==> src/rtl/chunked_adder_ctrl.sv <==
// rtl/chunked_adder_ctrl.sv - WIDTH-bit add time-shared over one CHUNK-bit ripple adder.
// Define CHUNKED_ADDER_OVF_EN to add the o_overflow signed-overflow output.

module full_adder (
  input  logic i_a,
  input  logic i_b,
  input  logic i_cin,
  output logic o_sum,
  output logic o_cout
);
  assign o_sum  = i_a ^ i_b ^ i_cin;
  assign o_cout = (i_a & i_b) | (i_cin & (i_a ^ i_b));
endmodule

module chunked_adder_ctrl #(
  parameter int WIDTH = 32,
  parameter int CHUNK = 8
) (
  input  logic             i_clk,
  input  logic             i_rst,
  input  logic             i_valid,
  output logic             o_ready,
  input  logic             i_carry,
  input  logic [WIDTH-1:0] i_data0,
  input  logic [WIDTH-1:0] i_data1,
  output logic             o_valid,
  input  logic             i_ready,
  output logic [WIDTH-1:0] o_sum,
  output logic             o_carry
`ifdef CHUNKED_ADDER_OVF_EN
  ,
  output logic             o_overflow
`endif
);
  localparam int N  = WIDTH / CHUNK;
  localparam int KW = (N > 1) ? $clog2(N) : 1;
  localparam int OW = (WIDTH > 1) ? $clog2(WIDTH) : 1;
  localparam logic [KW-1:0] K_LAST = KW'(N - 1);

  if (CHUNK <= 0 || WIDTH <= 0 || (WIDTH % CHUNK) != 0) begin : g_bad_params
    $error("chunked_adder_ctrl: WIDTH must be a positive multiple of CHUNK");
  end

  typedef enum logic [1:0] {
    S_IDLE,
    S_RUN,
    S_DONE
  } state_t;

  state_t r_state;
  state_t w_next_state;
  logic   w_load;
  logic   w_step;

  logic [WIDTH-1:0] r_a;
  logic [WIDTH-1:0] r_b;
  logic             r_c;
  logic [KW-1:0]    r_k;
  logic [WIDTH-1:0] r_sum;
  logic             r_carry;

  logic [OW-1:0]    w_off;
  logic [CHUNK-1:0] w_a_chunk;
  logic [CHUNK-1:0] w_b_chunk;
  logic [CHUNK-1:0] w_sum_chunk;
  logic [CHUNK:0]   w_c;

  always_ff @(posedge i_clk) begin
    if (i_rst) begin
      r_state <= S_IDLE;
    end else begin
      r_state <= w_next_state;
    end
  end

  always_comb begin
    w_next_state = r_state;
    w_load       = 1'b0;
    w_step       = 1'b0;
    o_ready      = 1'b0;
    o_valid      = 1'b0;
    case (r_state)
      S_IDLE: begin
        o_ready = !i_rst;
        if (i_valid) begin
          w_load       = 1'b1;
          w_next_state = S_RUN;
        end
      end
      S_RUN: begin
        w_step = 1'b1;
        if (r_k == K_LAST) begin
          w_next_state = S_DONE;
        end
      end
      S_DONE: begin
        o_valid = 1'b1;
        if (i_ready) begin
          w_next_state = S_IDLE;
        end
      end
      default: w_next_state = S_IDLE;
    endcase
  end

  // The single shared adder: chunk k of each operand plus the running carry.
  assign w_off     = OW'(int'(r_k) * CHUNK);
  assign w_a_chunk = r_a[w_off +: CHUNK];
  assign w_b_chunk = r_b[w_off +: CHUNK];
  assign w_c[0]    = r_c;

  for (genvar i = 0; i < CHUNK; i++) begin : g_fa
    full_adder u_fa (
      .i_a   (w_a_chunk[i]),
      .i_b   (w_b_chunk[i]),
      .i_cin (w_c[i]),
      .o_sum (w_sum_chunk[i]),
      .o_cout(w_c[i+1])
    );
  end

  always_ff @(posedge i_clk) begin
    if (i_rst) begin
      r_a     <= '0;
      r_b     <= '0;
      r_c     <= 1'b0;
      r_k     <= '0;
      r_sum   <= '0;
      r_carry <= 1'b0;
    end else begin
      if (w_load) begin
        r_a <= i_data0;
        r_b <= i_data1;
        r_c <= i_carry;
        r_k <= '0;
      end
      if (w_step) begin
        r_sum[w_off +: CHUNK] <= w_sum_chunk;
        r_c                   <= w_c[CHUNK];
        if (r_k == K_LAST) begin
          r_carry <= w_c[CHUNK];
        end else begin
          r_k <= r_k + 1'b1;
        end
      end
    end
  end

  assign o_sum   = r_sum;
  assign o_carry = r_carry;

`ifdef CHUNKED_ADDER_OVF_EN
  logic r_ovf;

  // Sign bits of A, B and the sum all live in the last chunk.
  always_ff @(posedge i_clk) begin
    if (i_rst) begin
      r_ovf <= 1'b0;
    end else if (w_step && (r_k == K_LAST)) begin
      r_ovf <= (w_a_chunk[CHUNK-1] == w_b_chunk[CHUNK-1]) &&
               (w_sum_chunk[CHUNK-1] != w_a_chunk[CHUNK-1]);
    end
  end

  assign o_overflow = r_ovf;
`endif

endmodule

==> config.mk <==
export PLATFORM = asap7
export DESIGN_NAME = chunked_adder_ctrl
export DESIGN_NICKNAME = d
export VERILOG_FILES = /design/src/rtl/chunked_adder_ctrl.sv
export SDC_FILE = /design/constraint.sdc
export NUM_CORES = 1
export LEC_CHECK = 0
export BUFFER_PORTS_ARGS = -buffer_cell BUFx2_ASAP7_75t_R
export CORE_ASPECT_RATIO = 0.7
export CORE_UTILIZATION = 30
export CORNER = BC
export DETAILED_ROUTE_END_ITERATION = 10
export GPL_TIMING_DRIVEN = 0
export SYNTH_ARGS = -nofsm -noshare
export SYNTH_HDL_FRONTEND = slang
export SYNTH_HIERARCHICAL = 1
export SYNTH_MINIMUM_KEEP_SIZE = 0
export SYNTH_SLANG_ARGS = --single-unit
==> constraint.sdc <==
# times in ps, capacitances in fF
create_clock -name i_clk -period 870 [get_ports i_clk]
set_input_delay 217.5 -clock i_clk [delete_from_list [all_inputs] [get_ports i_clk]]
set_output_delay 217.5 -clock i_clk [all_outputs]
set_load 10 [all_outputs]
==> results of run 1 <==
-- worst paths after layout --
check | start | end | slack (ps) | depth (start not counted)
min reg2reg | o_sum[11] | o_sum[11] | 44 | 2
max reg2reg | r_k[0] | o_sum[23] | 388 | 23
max | i_rst | o_ready | 321 | 5
min | o_sum[11] | o_sum[11] | 44 | 2
-- worst max-delay path, stage by stage --
cell	delay, ps
BUFx2	18
INVx1	19
BUFx2	26
AND3x1	21
BUFx2	27
-- registers in the layout, indices dropped and copies added, names as in the netlist --
register,flops
r_c,1
r_state,2
r_k,2
o_sum,32
r_a,32
r_b,32
o_carry,1
-- routing by layer --
layer	up-vias	track usage, %	share of wire, %
M1	1982	-	-
M2	2826	18.19	47
M3	298	11.81	41
M4	61	2.374	8.7
M5	0	1.997	3.5
M6	0	0	0
M7	-	0	0
-- synth_stat cells --
| cell type | number | area (sq um) |
|---|---|---|
| AND4x1 | 4 | 0.4082 |
| OAI21x1 | 48 | 5.599 |
| AND2x2 | 2 | 0.1750 |
| BUFx6f | 2 | 0.2916 |
| BUFx12f | 3 | 0.7873 |
| INVx3 | 16 | 1.166 |
| AO22x1 | 1 | 0.1312 |
| OR3x1 | 37 | 3.237 |
| OR2x2 | 17 | 1.487 |
| OR4x1 | 1 | 0.1021 |
| DFFHQNx1 | 102 | 29.74 |
| AO21x1 | 19 | 1.662 |
| AOI21x1 | 3 | 0.3499 |
| FAx1 | 8 | 1.633 |
| AND3x1 | 1 | 0.08748 |
| INVx2 | 2 | 0.1166 |
| BUFx3 | 15 | 1.312 |
| BUFx2 | 26 | 1.895 |
| OA211x2 | 83 | 9.681 |
| INVx1 | 54 | 2.362 |
| NAND2x1 | 89 | 7.786 |
-- power groups by stage --
stage	clock (uW)	sequential, uW	combinational [uW]
after global routing	117	203	103
after global placement	0	209	97.6
after detailed placement	0	209	98.6
after CTS	112	202	98.8
after floorplan	0	207	80.1
final	111	202	98.4
-- metrics by stage --
step,instance area [sq um],std cells
floorplan,70.01,533
global placement,80.19,729
detailed placement,80.19,729
CTS,82.44,745
global route,82.44,745
finish,82.44,745
-- cells by family after synthesis --
group / after synthesis / share of synthesized area [%]
AOI/OAI and AO/OA: 154 / 24.89
and+or+nand+nor: 151 / 18.97
DFF: 102 / 42.48
buffers and inverters: 118 / 11.33
adders and majority gates: 8 / 2.332
-- layout make-up --
type,instances,area (sq um),share of cell area [%]
inverters,72,3.645,4.422
well taps,94,2.741,3.325
clock buffers,9,0.9185,1.114
clock inverters,7,1.327,1.609
flip-flops and latches,102,29.74,36.08
multi-input cells,313,32.34,39.23
repair buffers,102,7.436,9.020
plain buffers,46,4.287,5.200
==> flow_summary.ini, run 1 <==
[sta]
holdWs_ps = 43.95
layout_setup_ws_ps = 321.1
setup_tns_ps = 0
relSlewSlack_pct = 83.85
setup_viol = 0
slew_viol_final = 0
fin_skew_ps = 5.064
finalCriticalPeriod_ps = 548.9
worst_pin_slew_ps = 51.68
post-route-period-util_pct = 63.10
finalHoldViolCount = 0
rsz0062_at_grt = false
max_freq_mhz = 1822

[min_path]
hp-class = register to register

[clocking]
h-tree-depth = 3
cts.repair.resized = 0
clkSinkCount = 102
ctsHoldBuffers = 0
clkLatencyLatePin_ps = 53
cts.path.max_buffers = 2
root_buffer = BUFx4
cts_inserted_buffers = 9
cts_tree = done
cts_setup_buffers = 0
path_clk_slew_ps = 27

[die]
initial_utilization_pct = 30.32
dieArea_sq_um = 299.4
die_y_um = 14.78
rows = 47
core_sq_um = 230.9
ios = 104
die_w_um = 20.26

[route]
wl_m3_um = 697
m4_length_um = 148
postRouteAntennaNets = 0
drc = 0
post_drt_wl_per_cell_um = 2.290
drt_iter0_drc = 124
wl_m2_um = 799
drt-pass1-iter-count = 2
vias = 5167
routed_wl_um = 1706
avgViaCountPerCell = 6.936

[pwr]
irDropWorstVdd_uv = 1324
power_leakage_uw = 0.05218
p_per_area_nw_per_um2 = 4994
p_sw_share_pct = 34.46
pwr-share-comb_pct = 23.9
seqPwrFrac_pct = 49.1
p_clk_share_pct = 27.0
p_int_uw = 269.8
p_sw_uw = 141.9
power_uw = 411.7

[global_routing]
grt_pass1_wl_um = 2562
grt_max_degree = 22
grt_pass1_vias = 4841
track_usage_pct = 7.006
overflow = 0

[job]
maxCapViolCount = 0

[layout]
fill_cells = 1119
final_common_cell = BUFx2
area_delta_synth_final_pct = 17.74
nets = 723
layout_common_cells = 128 x BUFx2, 102 x DFFHQNx1, 89 x NAND2x1
final_util_pct = 35.70
drive_gt1_share_pct = 43.63
antennaDiodeCount = 0

[place]
hpwl_um = 1359
pre_cts_ws_ps = 322.0
portBuffers = 102
gp_congestion = 0.5815

[yosys]
ys_seq_elements = 102
ys_warn_count = 40
synth_area_sq_um = 70.01
synth_fp_nets = 610
seq_area_frac_synth_pct = 42.48
syn_inst = 533
synth.avg_cell_area_sq_um = 0.1314
ys_types = 21

[setup_path]
startpoint_type = input pin
endpoint_kind = primary output
crit_type = input pin to primary output
cp.arrival_ps = 331
cp_max_fo = 10
critPathRequiredTime_ps = 653

[status]
status = finished, final reports clean
No activity file was read; power rests on OpenSTA's default activity.
==> run 2: changes to the inputs <==
- ABC_AREA: not set -> 1
- clock period: 870 -> 490 ps (I/O delays scaled with it)
==> run 2 against run 1 <==
  * Worst hold slack got worse by 7.6 ps
  * Die area grew 7.0%
  * Global-route usage decreased by 0.68 points
  * Synthesized area is 7.9% higher
  * Worst setup slack worse by 290 ps
  * Clock power up 100%
  * Via count decreased by 5.8%
  * Cell area is 7.1% higher
==> flow_summary.ini, run 2 <==
[pwr]
irDropWorstVdd_uv = 2422
p_per_area_nw_per_um2 = 8885
power_uw = 784.6
power_leakage_uw = 0.05069
pwr-share-comb_pct = 25.8
p_sw_share_pct = 33.89
seqPwrFrac_pct = 45.5
p_clk_share_pct = 28.7
p_int_uw = 518.6
p_sw_uw = 265.9

[die]
initial_utilization_pct = 30.85
die_y_um = 15.28
rows = 48
ios = 104
dieArea_sq_um = 320.3
core_sq_um = 244.9
die_w_um = 20.97

[setup_path]
critPathRequiredTime_ps = 532
crit_slowest_cell = FAx1
cp_cell_sequence = BUFx6f -> INVx4 -> NOR2x2 -> BUFx3 -> AOI22x1 -> NAND2x1 -> FAx1 -> INVx3 -> FAx1 -> INVx3 -> FAx1 -> INVx3 -> FAx1 -> INVx3 -> FAx1 -> INVx3 -> FAx1 -> INVx3 -> FAx1 -> INVx3 -> FAx1 -> INVx3 -> OAI21x1 -> NOR2x2
startpoint_type = register
rr_worst_depth = 24
cpPeakStageDelay_ps = 46
cp.arrival_ps = 500
endpoint_kind = register
cp_max_fo = 10
r2r_end = o_sum[7]
rrSetupSlack_ps = 32
crit_type = register to register
r2r_start = r_k[1]

[place]
hpwl_um = 1307
portBuffers = 102
gp_congestion = 0.5687

[route]
drt-pass1-iter-count = 3
wl_m3_um = 628
routed_wl_um = 1593
postRouteAntennaNets = 0
vias = 4869
m4_length_um = 127
avgViaCountPerCell = 6.218
post_drt_wl_per_cell_um = 2.034
wl_m2_um = 767
drt_iter0_drc = 69
drc = 0

[sta]
setup_viol = 0
post-route-period-util_pct = 93.39
max_freq_mhz = 2185
finalHoldViolCount = 0
worst_pin_slew_ps = 55.03
slew_viol_final = 0
relSlewSlack_pct = 82.80
finalCriticalPeriod_ps = 457.6
setup_tns_ps = 0
fin_skew_ps = 4.136
rsz0062_at_grt = false

[layout]
drive_gt1_share_pct = 33.33
area_delta_synth_final_pct = 16.88
final_common_cell = BUFx2
layout_common_cells = 116 x BUFx2, 102 x DFFHQNx1, 101 x INVx1
nets = 759
antennaDiodeCount = 0

[clocking]
path_clk_slew_ps = 23
h-tree-depth = 3
cts_setup_buffers = 0
cts_inserted_buffers = 9
cts_tree = done
root_buffer = BUFx4
clkLatencyLatePin_ps = 51
cts.path.max_buffers = 2
cts.repair.resized = 0
ctsHoldBuffers = 0
clkSinkCount = 102

[yosys]
seq_area_frac_synth_pct = 39.37
synthArstFlopShare_pct = 0
yosysTopAreaCell = DFFHQNx1
synth.most_common_cell = DFFHQNx1
ys_seq_elements = 102
ys_warn_count = 40
synth_area_sq_um = 75.55
synth_fp_nets = 646
ys_types = 22
yosys-top-cells-count = 102 x DFFHQNx1, 101 x INVx1, 98 x OAI21x1
synth.area.top_cells = DFFHQNx1 39%, OAI21x1 15%, AOI21x1 11%
synth.avg_cell_area_sq_um = 0.1328
synth_flop_cell = DFFHQNx1
synth_top_cell_area_share_pct = 39.37
syn_inst = 569

[global_routing]
grt_max_degree = 18
overflow = 0
grt_pass1_vias = 4576
grt_pass1_wl_um = 2455
track_usage_pct = 6.322

[min_path]
hp-class = register to register
worstHoldStart = r_a[21]
holdPathStages = 1
hold_path_end = r_a[21]

[status]
status = finished, final reports clean

[job]
maxCapViolCount = 0
[run 2: cell types whose count changed after synthesis, sizes merged, moves of 4 or more]
| cell | delta |
|---|---|
| AND4 | -4 |
| OR3 | -37 |
| OR2 | -17 |
| OAI21 | +50 |
| AOI22 | +32 |
| NAND2 | -62 |
| AOI21 | +67 |
| BUF | -11 |
| NOR2 | +39 |
| AND2 | +33 |
| INV | +49 |
| OA211 | -83 |
| AO21 | -18 |
[run 2: final cells by class]
class / instances / area (sq um)
clock buffers: 13 / 1.983
flip-flops and latches: 102 / 29.74
repair buffers: 102 / 7.436
multi-input cells: 311 / 36.38
fillers: 1272 / 156.6
plain buffers: 35 / 3.543
well taps: 96 / 2.799
inverters: 121 / 5.890
clock inverters: 3 / 0.5395
[run 2: how the worst max path moves through the flow]
stage,depth (start not counted),start,slack [ps],to
after floorplan,24,r_k[1],59,o_sum[7]
after global placement,24,r_k[1],32,o_sum[7]
after detailed placement,24,r_k[1],30,o_sum[7]
after CTS,24,r_k[1],33,o_sum[7]
after global routing,24,r_k[1],13,o_sum[7]
final,24,r_k[1],32,o_sum[7]
[run 2: cells by family (layout without fill, tap and decap cells)]
group                    count (synthesis)  in the layout  share of synthesized area (%)
AND/OR/NAND/NOR                        102            102                          13.76
adder cells (fa/ha/maj)                  8              8                          2.161
buffers and inverters                  156            274                          12.49
flip-flops                             102            102                          39.37
AO/OA/AOI/OAI                          201            201                          32.23
[run 2: power groups by stage]
| stage | sequential [uW] | combinational [uW] | clock [uW] |
|---|---|---|---|
| after detailed placement | 370 | 204 | 0 |
| after CTS | 358 | 205 | 229 |
| final | 357 | 202 | 225 |
| after global placement | 370 | 204 | 0 |
| after global routing | 359 | 212 | 237 |
| after floorplan | 368 | 165 | 0 |
[run 2: metrics by stage]
| stage | cell area [sq um] | hold WS (ps) | worst slack [ps] | std cells | util (%) |
|---|---|---|---|---|---|
| floorplan | 75.55 | 35.11 | 58.74 | 569 | - |
| global placement | 85.79 | 35.78 | 31.69 | 767 | 35.02 |
| detailed placement | 85.79 | 36.23 | 29.98 | 767 | 35.02 |
| CTS | 88.31 | 36.60 | 32.85 | 783 | 36.05 |
| global route | 88.31 | 37.73 | 12.96 | 783 | 36.05 |
| finish | 88.31 | 36.39 | 32.37 | 783 | 36.05 |
[run 2: worst max-delay path: cells and delay by family, from the launching register on]
kind / cells / cell delay [ps]
fa+ha+maj: 8 / 203
buf+inv: 11 / 131
flops: 1 / 40
simple gates: 3 / 38
compound gates: 2 / 29
[run 2: metal layers]
layer | vias up | GRT usage, % | part of all wire [%]
M7 | - | 0 | 0
M3 | 210 | 10.05 | 39
M1 | 1998 | - | -
M6 | 0 | 0 | 0
M4 | 57 | 2.260 | 8.0
M2 | 2604 | 16.85 | 48
M5 | 0 | 2.058 | 4.3
==> run 3: changes to the inputs <==
- ABC_AREA: 1 -> not set
==> run 3 against run 2 <==
  * Total power is 6.8% lower
  * Worst setup slack worse by 14 ps
  * Flip-flop and latch count is the same
  * Clock-buffer cell count fell by 4
  * Clock power down 12%
  * Sequential share of layout area up 2.4 points
  * Fmax shrank 3.0%
  * Combinational power is 13% lower
  * Largest power group unchanged
  * Non-clock buffer count up 10
  * Highest routed layer unchanged
  * Worst hold slack better by 7.6 ps
  * Global-route usage is 0.68 points higher
==> flow_summary.ini, run 3 (same netlist as run 1, synthesis figures left out) <==
[status]
status = finished, final reports clean

[route]
wl_m2_um = 794
avgViaCountPerCell = 6.899
m4_length_um = 152
drt_iter0_drc = 111
post_drt_wl_per_cell_um = 2.286
drt-pass1-iter-count = 3
wl_m3_um = 693
vias = 5133
postRouteAntennaNets = 0
drc = 0
routed_wl_um = 1701

[pwr]
p_sw_uw = 251.8
p_clk_share_pct = 27.0
power_leakage_uw = 0.05209
p_int_uw = 479.2
seqPwrFrac_pct = 49.0
p_sw_share_pct = 34.44
irDropWorstVdd_uv = 2354
pwr-share-comb_pct = 23.9
p_per_area_nw_per_um2 = 8875

[die]
die_y_um = 14.78
core_sq_um = 230.9
initial_utilization_pct = 30.32
ios = 104
dieArea_sq_um = 299.4
rows = 47
die_w_um = 20.26

[setup_path]
endpoint_kind = register
r2r_end = o_sum[23]
rrSetupSlack_ps = 18
startpoint_type = register
crit_type = register to register
cp_max_fo = 10
rr_worst_depth = 23
r2r_start = r_k[0]
cp.arrival_ps = 514
critPathRequiredTime_ps = 533

[sta]
max_freq_mhz = 2120
finalCriticalPeriod_ps = 471.6
relSlewSlack_pct = 80.13
rsz0062_at_grt = false
slew_viol_final = 0
layout_setup_ws_ps = 18.39
finalHoldViolCount = 0
setup_tns_ps = 0
post-route-period-util_pct = 96.25
worst_pin_slew_ps = 63.58
setup_viol = 0
holdWs_ps = 43.95
fin_skew_ps = 5.189

[clocking]
ctsHoldBuffers = 0
clkLatencyLatePin_ps = 53
cts_inserted_buffers = 9
cts_tree = done
h-tree-depth = 3
clkSinkCount = 102
root_buffer = BUFx4
cts_setup_buffers = 0
path_clk_slew_ps = 28
cts.repair.resized = 0
cts.path.max_buffers = 2

[layout]
layout_common_cells = 127 x BUFx2, 102 x DFFHQNx1, 89 x NAND2x1
final_util_pct = 35.67
final_common_cell = BUFx2
fill_cells = 1121
instances_no_fill = 744
drive_gt1_share_pct = 43.54
area_delta_synth_final_pct = 17.64
nets = 722
antennaDiodeCount = 0

[place]
pre_cts_ws_ps = 14.84
hpwl_um = 1359
portBuffers = 102
dp.cells = 729
gp_congestion = 0.5815

[min_path]
worstHoldStart = o_sum[11]
hold_path_end = o_sum[11]
hp-class = register to register
holdPathStages = 2

[global_routing]
grt_pass1_vias = 4841
overflow = 0
track_usage_pct = 7.006
grt_max_degree = 22
grt_pass1_wl_um = 2562

[job]
maxCapViolCount = 0
==> run 3: how the worst max path moves through the flow <==
| stage | startpoint | end | slack (ps) | cells after the start |
|---|---|---|---|---|
| after floorplan | r_k[0] | o_sum[23] | 43 | 23 |
| after global placement | r_k[0] | o_sum[31] | 19 | 23 |
| after detailed placement | r_k[0] | o_sum[31] | 15 | 23 |
| after CTS | r_k[0] | o_sum[31] | 10 | 23 |
| after global routing | r_k[1] | o_sum[23] | 1 | 23 |
| final | r_k[0] | o_sum[23] | 18 | 23 |
==> run 3: cell type report <==
| cell class | instances | area [sq um] | share of cell area [%] |
|---|---|---|---|
| Clock inverter | 7 | 1.327 | 1.611 |
| Timing Repair Buffer | 103 | 7.523 | 9.134 |
| Clock buffer | 9 | 0.9185 | 1.115 |
| Sequential cell | 102 | 29.74 | 36.11 |
| Multi-Input combinational cell | 313 | 32.34 | 39.26 |
| Tap cell | 94 | 2.741 | 3.328 |
| Inverter | 72 | 3.645 | 4.426 |
| Buffer | 44 | 4.126 | 5.010 |
==> run 3: critical path: stages, from the launching register on <==
cell	delay (ps)
DFFHQNx1	43
INVx1	12
BUFx2	24
BUFx2	25
OA211x2	30
AO21x1	21
FAx1	25
INVx3	8
FAx1	22
INVx3	8
FAx1	22
INVx3	8
FAx1	22
INVx3	8
FAx1	22
INVx3	8
FAx1	22
INVx3	8
FAx1	22
INVx3	9
FAx1	44
INVx3	9
NAND2x1	18
OAI21x1	14
==> run 3: routing by layer <==
layer | share of wire [%] | up-vias | track usage (%)
M4 | 8.9 | 64 | 2.374
M1 | - | 1978 | -
M5 | 3.5 | 0 | 1.997
M7 | 0 | - | 0
M2 | 47 | 2786 | 18.19
M3 | 41 | 305 | 11.81
M6 | 0 | 0 | 0
==> run 3: power by group through the flow <==
stage | Sequential (uW) | Combinational [uW] | Clock, uW
after floorplan | 367 | 142 | 0
after global routing | 360 | 183 | 208
after CTS | 359 | 175 | 199
final | 358 | 175 | 198
after global placement | 371 | 173 | 0
after detailed placement | 370 | 175 | 0
==> run 3: per-stage QoR <==
stage	power (uW)	area, sq um
5_1_grt	750.5	82.36
2_1_floorplan	509.2	70.01
3_3_place_gp	543.8	80.19
3_5_place_dp	545.5	80.19
4_1_cts	732.9	82.44
6_report	731.0	82.36
